[src/rtl/fetch_stage.sv]
// Purpose : MIPS fetch stage; holds F_pc, addresses instruction memory, fills the F/D register.
// Latency : 1 cycle; the instruction at F_pc in cycle n is on D_instr/D_pc in cycle n+1.
// Backpressure: stall holds F_pc and the F/D register; D_clr loads a bubble when not stalled.
//
// Ports:
//   clk, reset      single clock, asynchronous active-high reset
//   npc             next fetch PC from decode's next-PC logic (loaded unless stalled)
//   stall, D_clr    hold F_pc + F/D / load a bubble into F/D (stall wins)
//   im_rdata        instruction word read combinationally at im_addr
//   im_addr         word index (F_pc - IM_BASE) >> 2, low $clog2(IM_WORDS) bits
//   F_pc            current fetch PC
//   D_pc, D_instr, D_valid, D_adel   F/D register contents seen by decode
//
// Optional feature: define FETCH_ADEL_EN to flag misaligned / out-of-range fetches
// (faulting fetch delivers a nop with D_adel=1). Undefined: D_adel tied 0, addresses alias.
module fetch_stage #(
    parameter logic [31:0] RESET_PC = 32'h0000_3000,
    parameter logic [31:0] IM_BASE  = 32'h0000_3000,
    parameter int unsigned IM_WORDS = 4096
) (
    input  logic        clk,
    input  logic        reset,
    input  logic [31:0] npc,
    input  logic        stall,
    input  logic        D_clr,
    input  logic [31:0] im_rdata,
    output logic [31:0] im_addr,
    output logic [31:0] F_pc,
    output logic [31:0] D_pc,
    output logic [31:0] D_instr,
    output logic        D_valid,
    output logic        D_adel
);

    localparam int unsigned AW = $clog2(IM_WORDS);
    localparam logic [31:0] ADDR_MASK = 32'((33'd1 << AW) - 33'd1);

    logic [31:0] r_fpc;
    logic [31:0] r_dpc;
    logic [31:0] r_dinstr;
    logic        r_dvalid;

    logic [31:0] w_off;
    logic [31:0] w_word_idx;
    logic        w_adel;
    logic [31:0] w_fetch_word;

    assign w_off      = r_fpc - IM_BASE;
    assign w_word_idx = w_off >> 2;
    assign im_addr    = w_word_idx & ADDR_MASK;

`ifdef FETCH_ADEL_EN
    // End bound kept 33 bits wide so a memory ending at 4 GiB does not wrap to 0.
    localparam logic [32:0] IM_END = {1'b0, IM_BASE} + 33'(4 * 64'(IM_WORDS));

    logic r_dadel;

    assign w_adel = (r_fpc[1:0] != 2'b00) || (r_fpc < IM_BASE) || ({1'b0, r_fpc} >= IM_END);

    always_ff @(posedge clk or posedge reset) begin
        if (reset) begin
            r_dadel <= 1'b0;
        end else if (!stall) begin
            r_dadel <= D_clr ? 1'b0 : w_adel;
        end
    end

    assign D_adel = r_dadel;
`else
    assign w_adel = 1'b0;
    assign D_adel = 1'b0;
`endif

    // A faulting fetch must not leak whatever memory returns for a bad address.
    assign w_fetch_word = w_adel ? 32'h0 : im_rdata;

    // No arithmetic on npc: sequential and redirect paths are both resolved in decode.
    always_ff @(posedge clk or posedge reset) begin
        if (reset) begin
            r_fpc <= RESET_PC;
        end else if (!stall) begin
            r_fpc <= npc;
        end
    end

    // F/D register: stall beats clear beats load. A bubble still records F_pc for debug.
    always_ff @(posedge clk or posedge reset) begin
        if (reset) begin
            r_dpc    <= 32'h0;
            r_dinstr <= 32'h0;
            r_dvalid <= 1'b0;
        end else if (!stall) begin
            r_dpc <= r_fpc;
            if (D_clr) begin
                r_dinstr <= 32'h0;
                r_dvalid <= 1'b0;
            end else begin
                r_dinstr <= w_fetch_word;
                r_dvalid <= 1'b1;
            end
        end
    end

    assign F_pc    = r_fpc;
    assign D_pc    = r_dpc;
    assign D_instr = r_dinstr;
    assign D_valid = r_dvalid;

endmodule

[config.mk]
export PLATFORM = asap7
export DESIGN_NAME = fetch_stage
export DESIGN_NICKNAME = d
export VERILOG_FILES = /design/src/rtl/fetch_stage.sv
export SDC_FILE = /design/constraint.sdc
export NUM_CORES = 1
export LEC_CHECK = 0
export BUFFER_PORTS_ARGS = -buffer_cell BUFx2_ASAP7_75t_R
export CAP_MARGIN = 15
export CORE_MARGIN = 2
export CORE_UTILIZATION = 45
export CORNER = BC
export CTS_CLUSTER_SIZE = 20
export DETAILED_ROUTE_END_ITERATION = 8
export GPL_TIMING_DRIVEN = 1
export HOLD_SLACK_MARGIN = 5.0
export PLACE_DENSITY = 0.82
export SLEW_MARGIN = 25
export SYNTH_ARGS = -nofsm -noshare
export SYNTH_HDL_FRONTEND = slang
export SYNTH_SLANG_ARGS = --single-unit
export TNS_END_PERCENT = 100
[constraint.sdc]
# times in ps, capacitances in fF
create_clock -name clk -period 280 [get_ports clk]
set_input_delay 14 -clock clk [delete_from_list [all_inputs] [get_ports clk]]
set_output_delay 14 -clock clk [all_outputs]
set_load 5 [all_outputs]
==> results of run 1 <==
==> power breakdown <==
| group | internal, mW | switching [mW] |
|---|---|---|
| clock network | 0.160 | 0.168 |
| registers | 0.478 | 0.0322 |
| logic | 0.187 | 0.238 |
| total | 0.825 | 0.438 |
==> flip-flops by register name (all words and copies together) (netlist names) <==
signal,count
F_pc,32
D_pc,32
D_valid,1
D_instr,32
==> layout make-up <==
class / instances / share of cell area
clock buffer: 14 / 0.0184
clock inverter: 1 / 0.000762
inverter: 99 / 0.0454
multi-input combinational: 164 / 0.180
sequential: 97 / 0.384
tap: 86 / 0.0262
tie: 118 / 0.0539
timing repair buffer: 375 / 0.291
==> routing by layer <==
metal	share of wire	up-vias	global-route usage
M1	-	2002	-
M2	0.27	2717	0.139
M3	0.50	421	0.172
M4	0.14	136	0.0403
M5	0.085	2	0.0457
M6	0	0	0
M7	0	-	0.00183
==> critical path, cell delays in order <==
cell and delay (ps):
BUFx3 29, BUFx24 46, NAND2x1 41, OA21x2 20, BUFx2 14
==> how the worst max path moves through the flow <==
stage	slack, ps	start	cells after the start	to
2_1_floorplan	11	reset	1	F_pc[12]
3_3_place_gp	102	stall	4	D_pc[23]
3_5_place_dp	99	stall	4	F_pc[31]
4_1_cts	114	F_pc[12]	2	im_addr[11]
5_1_grt	84	stall	5	F_pc[21]
6_report	64	stall	5	F_pc[21]
==> cells by family after synthesis <==
kind of cell | synth area share
buffers and inverters | 0.154
AND/OR/NAND/NOR | 0.0912
XOR/XNOR | 0.00251
AO/OA/AOI/OAI | 0.176
flip-flops | 0.575
other | 0.00137
==> repair_timing <==
action,4_1_cts,5_1_grt
hold endpoints to repair,98,47
setup buffers,0,0
setup endpoints to repair,0,0
hold buffers,153,43
==> layout by cell type (no fill, tap or decap) <==
master,instances
BUFx24,1
OA21x2,65
BUFx12,3
NAND2x1,65
BUFx3,2
INVx2,1
AO22x1,2
AO22x2,30
INVx1,98
TIELOx1,21
NOR2x2,1
BUFx2,373
BUFx4,9
BUFx6f,1
XOR2x2,1
DFFASRHQNx1,97
INVx3,1
TIEHIx1,97
==> metrics by stage <==
stage,util,power (mW)
2_1_floorplan,-,0.791
3_3_place_gp,0.579,0.866
3_5_place_dp,0.579,0.871
4_1_cts,0.674,1.24
5_1_grt,0.697,1.30
6_report,0.697,1.26
==> impl_metrics.csv, run 1 <==
group,metric,value,unit
yosys,yosysSeqAreaShare,0.575,
cells_and_area,area.growth.synth_to_final,49.6,%
routing,wl_m2,481,um
routing,drt_iter0_drc,160,
worst_setup_path,reg2regPathDepth,3,
cells_and_area,stdcell_area,95.7,um^2
min_path,min_from,"stall",
yosys,synth_seq_cells,97,
sta,period_minus_slack,216,ps
cells_and_area,multi_input_area,17.3,um^2
die,start_util,0.466,
yosys,yosysMostFrequentCell,"INVx1",
cells_and_area,nNetsFinal,932,
sta,timing.final.ws_setup,64.0,ps
yosys,synthTopCellsByCount,"INVx1, DFFASRHQNx1, NAND2x1, OA21x2, BUFx2",
routing,wl_m4,242,um
placement,portBuffers,176,
cells_and_area,seq_area,36.8,um^2
routing,vias_per_cell,5.53,
sta,holdWs,5.32,ps
yosys,syn_inst,414,
cts,clock-root-buffer,"BUFx4",
cts,h-tree-depth,3,
yosys,avgSynthCellArea,0.154,um^2
sta,finalSetupViolCount,0,
yosys,yosys.area.top_type,"DFFASRHQNx1",
sta,worstMarginPinSlew,235,ps
placement,post-place-cells,743,
cells_and_area,final_layout_size_suffix_gt1_frac,0.562,
worst_setup_path,arrival,252,ps
yosys,synth_area_leaders,"DFFASRHQNx1, OA21x2, NAND2x1, AO22x2, INVx1",
routing,vias,5278,
sta,drv_slew,0,
worst_setup_path,reg2reg_from,"F_pc[12]",
die,die_h,15.9,um
outcome,status,"finished, final reports clean",
min_path,hp-class,"in -> reg",
power_and_ir_drop,vdd_ir_drop_max,4.74,mV
sta,finalHoldViolCount,0,
die,coreArea,137,um^2
yosys,synthDistinctLibCells,15,
worst_setup_path,worst_setup_path_start_kind,"input pin",
placement,place.gp.congestion,0.573,
worst_setup_path,endpoint_kind,"flip-flop",
cts,numCtsBuffers,9,
placement,place_hpwl,1.17,mm
sta,fmax,4.63,GHz
global_routing,grt_pass1_wl,2.58,mm
power_and_ir_drop,power.density,13200,nW/um^2
placement,dp_slack,98.6,ps
placement,placed_cell_area,79.6,um^2
sta,fin_crit_sh,0.771,
cts,cts.repair.resized,0,
cts,cts.clk_slew.worst_paths,19,ps
sta,fin_tns_setup,0,ps
die,ios,198,
cts,cts_tree,"done",
run,cap_violations,0,
die,row_count,43,
routing,ant_nets,0,
routing,wl_m3,881,um
yosys,synthFlopType,"DFFASRHQNx1",
routing,avgRoutedWirePerCell,1.84,um
global_routing,grt_usage,0.0811,
worst_setup_path,regToRegEndpoint,"F_pc[12]",
worst_setup_path,crit_type,"in -> reg",
routing,firstDrtPassIters,4,
cts,clockBufferDepth,2,
sta,finalClockSkew,3.72,ps
worst_setup_path,crit_required,316,ps
cts,clock_latency,49,ps
worst_setup_path,reg2reg_slack,174,ps
routing,drt-total-wl,1.76,mm
power_and_ir_drop,leakage,44.8,nW
die,die_w,15.9,um
min_path,worst_hold_path.endpoint,"D_pc[1]",
worst_setup_path,cp_max_fo,119,
routing,drc,0,
cts,cts.sinks,97,
global_routing,grt_max_degree,120,
global_routing,gr-total-overflow,0,
cells_and_area,num_antenna_cells,0,
sta,rsz0062_at_grt,"no",
cells_and_area,nFillCells,614,
yosys,yosys_warnings,1,
die,dieArea,254,um^2
sta,maxSlewHeadroom,0.265,
global_routing,grt_pass1_vias,5003,
yosys,async_flop_share,1.00,
yosys,synth_top_area_share,0.575,
cells_and_area,fin_cells,954,
yosys,netlist_area,64.0,um^2
min_path,hold_depth,3,
Power figures use the tool's default switching activity.
==> run 2: changes to the inputs <==
Clock period 280 ps to 180 ps, I/O delays scaled along.
==> impl_metrics.csv, run 2 (same netlist as run 1, synthesis figures left out) <==
group,metric,value,unit
worst_setup_path,crit_start,"F_pc[12]",
cells_and_area,layout_common_cells,"BUFx2, INVx1, DFFASRHQNx1, TIEHIx1",
sta,rsz0062_at_grt,"no",
sta,fin_crit_sh,0.888,
global_routing,grt_max_degree,46,
cells_and_area,num_antenna_cells,0,
worst_setup_path,endpoint_kind,"output pin",
cells_and_area,seq_area,36.8,um^2
worst_setup_path,worst_setup_path_start_kind,"flip-flop",
die,die_w,15.9,um
sta,fmax,6.26,GHz
cts,clock_latency,49,ps
cells_and_area,area.growth.synth_to_final,53.6,%
sta,period_minus_slack,160,ps
power_and_ir_drop,fin_total_pwr,1.98,mW
worst_setup_path,crit_end,"im_addr[11]",
routing,drt_iter0_drc,176,
cts,clock-root-buffer,"BUFx4",
cts,cts.repair.resized,0,
cells_and_area,multi_input_area,17.3,um^2
run,cap_violations,0,
routing,vias,5636,
sta,finalClockSkew,3.40,ps
sta,worstMarginPinSlew,90.8,ps
cells_and_area,layout_commonest_cell,"BUFx2",
die,start_util,0.466,
worst_setup_path,reg2reg_slack,73,ps
worst_setup_path,max_stage_delay,54,ps
worst_setup_path,reg2reg_from,"F_pc[12]",
power_and_ir_drop,leakage,46.3,nW
cts,clockBufferDepth,2,
worst_setup_path,path_cells,"XOR2x2 -> BUFx2",
cts,h-tree-depth,3,
worst_setup_path,crit_type,"reg -> out",
cts,cts_tree,"done",
global_routing,grt_usage,0.0819,
worst_setup_path,cp_max_fo,4,
power_and_ir_drop,vdd_ir_drop_max,8.17,mV
routing,avgRoutedWirePerCell,1.87,um
worst_setup_path,crit_required,171,ps
outcome,status,"finished, final reports clean",
global_routing,grt_pass1_vias,5145,
die,die_h,15.9,um
sta,finalSetupViolCount,0,
sta,drv_slew,0,
cells_and_area,nFillCells,603,
global_routing,gr-total-overflow,0,
die,dieArea,254,um^2
die,ios,198,
worst_setup_path,regToRegEndpoint,"F_pc[12]",
cells_and_area,final_layout_size_suffix_gt1_frac,0.580,
worst_setup_path,reg2regPathDepth,3,
global_routing,grt_pass1_wl,2.62,mm
worst_setup_path,arrival,151,ps
power_and_ir_drop,power.density,20100,nW/um^2
routing,vias_per_cell,5.69,
routing,drt-total-wl,1.85,mm
sta,fin_tns_setup,0,ps
placement,place_hpwl,1.19,mm
die,row_count,43,
routing,ant_nets,0,
sta,maxSlewHeadroom,0.716,
die,coreArea,137,um^2
placement,portBuffers,176,
min_path,hp-class,"in -> reg",
routing,drc,0,
placement,place.gp.congestion,0.573,
routing,firstDrtPassIters,2,
cts,cts.sinks,97,
sta,finalHoldViolCount,0,
cells_and_area,nNetsFinal,969,
cts,cts.clk_slew.worst_paths,21,ps
worst_setup_path,cpMaxStageDelayCell,"DFFASRHQNx1",
cts,numCtsBuffers,9,
run 2: cell count changes in the layout (fill, tap and decap cells not counted):
cell    before  now
BUFx2      373  405
INVx4        0    1
INVx3        1    0
BUFx3        2    3
BUFx6f       1    5
BUFx24       1    0
run 2: layout make-up:
cell class | count | area share
Tie cell | 118 | 0.0525
Clock inverter | 1 | 0.000890
Sequential cell | 97 | 0.374
Clock buffer | 13 | 0.0172
Inverter | 99 | 0.0442
Tap cell | 86 | 0.0255
Timing Repair Buffer | 412 | 0.310
Multi-Input combinational cell | 164 | 0.176
run 2: what timing repair did:
action | in CTS | in global routing
hold buffers | 154 | 75
hold endpoints to repair | 89 | 48
setup buffers | 0 | 0
run 2: power breakdown:
group	internal (mW)	leakage, nW	switching, mW	total [mW]
combinational	0.301	33.4	0.379	0.679
sequential	0.743	11.5	0.0503	0.793
clock	0.242	1.48	0.264	0.507
run 2: metal layers:
metal	wire (um)	global-route usage	vias to the layer above
M7	0	0	-
M6	0	0	0
M5	167	0.0449	0
M4	217	0.0359	143
M3	944	0.175	427
M2	524	0.145	2991
M1	-	-	2075
run 2: worst min-delay path by stage:
| stage | from | to | cells after the start |
|---|---|---|---|
| floorplan | im_rdata[0] | D_instr[0] | 1 |
| global placement | reset | F_pc[15] | 2 |
| detailed placement | reset | F_pc[15] | 2 |
| CTS | npc[6] | F_pc[6] | 2 |
| global route | im_rdata[27] | D_instr[27] | 5 |
| finish | im_rdata[27] | D_instr[27] | 5 |
run 2: through the flow:
stage | setup WS, ps | hold WS (ps) | std cells | area [um^2] | utilization
finish | 20.2 | 6.97 | 990 | 98.3 | 0.716
global route | 12.5 | 4.68 | 990 | 98.3 | 0.716
CTS | 18.9 | -29.2 | 915 | 92.8 | 0.676
detailed placement | 45.4 | 22.8 | 747 | 79.8 | 0.581
global placement | 47.2 | 22.8 | 747 | 79.8 | 0.581
floorplan | 41.3 | 11.1 | 530 | 69.1 | -
run 2: worst max-delay path: cells and delay by family, from the launching register on:
| kind | cells | cell delay (ps) |
|---|---|---|
| DFF | 1 | 53 |
| xor gates and xnor gates | 1 | 28 |
| buffers and inverters | 1 | 19 |
==> run 3: changes to the inputs <==
Settings changed: CORE_UTILIZATION 45 to 46, CTS_BUF_LIST from default to BUFx8_ASAP7_75t_R, PLACE_DENSITY 0.82 to 0.83.
==> impl_metrics.csv, run 3 (same netlist as run 1, synthesis figures left out) <==
group,metric,value,unit
outcome,status,"finished, final reports clean",
sta,worstMarginPinSlew,99.9,ps
placement,place.gp.congestion,0.565,
routing,wl_m3,887,um
sta,finalHoldViolCount,0,
cts,clockBufferDepth,2,
sta,period_minus_slack,151,ps
worst_setup_path,cpLargestDelayFamily,"flip-flops",
worst_setup_path,max_stage_delay,52,ps
cells_and_area,layout_commonest_cell,"BUFx2",
cts,cts.clk_slew.worst_paths,16,ps
cells_and_area,num_antenna_cells,0,
sta,maxSlewHeadroom,0.688,
cts,numCtsBuffers,9,
worst_setup_path,crit_end,"im_addr[11]",
die,coreArea,136,um^2
worst_setup_path,worst-path-buf-inv,1,
die,ios,198,
cts,cts_tree,"done",
routing,wl_m2,516,um
worst_setup_path,cp_max_fo,4,
power_and_ir_drop,power.density,20700,nW/um^2
cts,clock_latency,41,ps
worst_setup_path,endpoint_kind,"output pin",
sta,fmax,6.64,GHz
power_and_ir_drop,vdd_ir_drop_max,8.08,mV
placement,post-place-cells,746,
global_routing,grt_max_degree,55,
worst_setup_path,worst_setup_path_start_kind,"flip-flop",
cells_and_area,final_layout_size_suffix_gt1_frac,0.562,
cts,cts_setup_buffers,0,
routing,top_layer_used,"M5",
global_routing,grt_pass1_wl,2.65,mm
worst_setup_path,cpMaxStageDelayCell,"DFFASRHQNx1",
worst_setup_path,reg2regPathDepth,3,
worst_setup_path,path_cells,"XOR2x2 -> BUFx2",
sta,fin_tns_setup,0,ps
worst_setup_path,crit_required,171,ps
sta,fin_crit_sh,0.837,
routing,wl_m4,210,um
worst_setup_path,crit_start,"F_pc[12]",
die,die_w,15.8,um
routing,firstDrtPassIters,4,
routing,drt-total-wl,1.80,mm
cells_and_area,fin_cells,958,
run,cap_violations,0,
cells_and_area,layout_common_cells,"BUFx2, INVx1, DFFASRHQNx1, TIEHIx1",
routing,drt_iter0_drc,164,
routing,ant_nets,0,
worst_setup_path,crit_type,"reg -> out",
min_path,hp-class,"in -> async",
cts,h-tree-depth,3,
worst_setup_path,reg2reg_from,"F_pc[12]",
cells_and_area,nNetsFinal,936,
sta,drv_slew,0,
worst_setup_path,reg2reg_slack,72,ps
worst_setup_path,path_depth,2,
sta,finalSetupViolCount,0,
power_and_ir_drop,fin_total_pwr,1.99,mW
cts,cts.sinks,97,
cts,clock-root-buffer,"BUFx8",
placement,portBuffers,176,
routing,avgRoutedWirePerCell,1.88,um
worst_setup_path,regToRegEndpoint,"F_pc[12]",
die,start_util,0.470,
routing,vias_per_cell,5.52,
sta,holdWs,6.67,ps
cells_and_area,area.growth.synth_to_final,50.3,%
sta,rsz0062_at_grt,"no",
power_and_ir_drop,leakage,45.1,nW
routing,vias,5287,
placement,place_hpwl,1.17,mm
global_routing,gr-total-overflow,0,
die,row_count,43,
global_routing,grt_pass1_vias,5074,
global_routing,grt_usage,0.0847,
die,dieArea,249,um^2
routing,drc,0,
sta,finalClockSkew,1.98,ps
worst_setup_path,arrival,142,ps
die,die_h,15.8,um
## run 3: changes by cell type in the layout (fill, tap and decap cells not counted)
cell	change
INVx2	+1
INVx1	+2
BUFx3	-1
INVx4	-1
BUFx2	-33
BUFx4	-9
BUFx8	+10
BUFx12	-3
INVx3	+2
## run 3: worst min path at each step
stage               cells after the start         start  slack, ps           to
global placement                        2   im_rdata[0]         23   D_instr[0]
detailed placement                      2  im_rdata[23]         23  D_instr[23]
CTS                                     2        npc[3]        -19      F_pc[3]
finish                                  5         reset          7     F_pc[16]
global route                            5         reset          7     F_pc[16]
floorplan                               1   im_rdata[0]         11   D_instr[0]
## run 3: layout make-up
type,count,area [um^2]
clock buffer,10,1.75
clock inverter,5,0.292
fill,631,39.9
inverter,99,4.34
multi-input combinational,164,17.3
sequential,97,36.8
tap,86,2.51
tie,118,5.16
timing repair buffer,379,28.0
## run 3: where the power goes
group	leakage, nW	internal [mW]	switching [mW]
Combinational	31.9	0.289	0.372
Sequential	11.5	0.747	0.0503
Clock	1.69	0.261	0.271
Total	45.1	1.30	0.694
## run 3: through the flow
stage | instance area (um^2) | setup slack, ps | util
CTS | 92.9 | 28.4 | 0.683
finish | 96.1 | 29.3 | 0.706
global route | 96.1 | 24.3 | 0.706
detailed placement | 79.7 | 48.0 | 0.586
floorplan | 69.1 | 41.3 | -
global placement | 79.7 | 51.0 | 0.586
## run 3: metal layers
metal | up-vias | global-route usage
M6 | 0 | 0
M4 | 146 | 0.0379
M5 | 0 | 0.0510
M7 | - | 0
M1 | 2010 | -
M3 | 390 | 0.180
M2 | 2741 | 0.147
## run 3: worst register-to-register path, delay by kind of cell (launching register included)
| family | cells | stage delay, ps |
|---|---|---|
| compound gates | 1 | 18 |
| buf+inv | 1 | 13 |
| flops | 1 | 52 |
| simple gates | 1 | 13 |
## run 3: what timing repair did
action	in CTS	in global routing
hold buffers	153	44
endpoints found under the setup margin	0	0
gates resized for setup	0	0
hold endpoints to repair	165	114
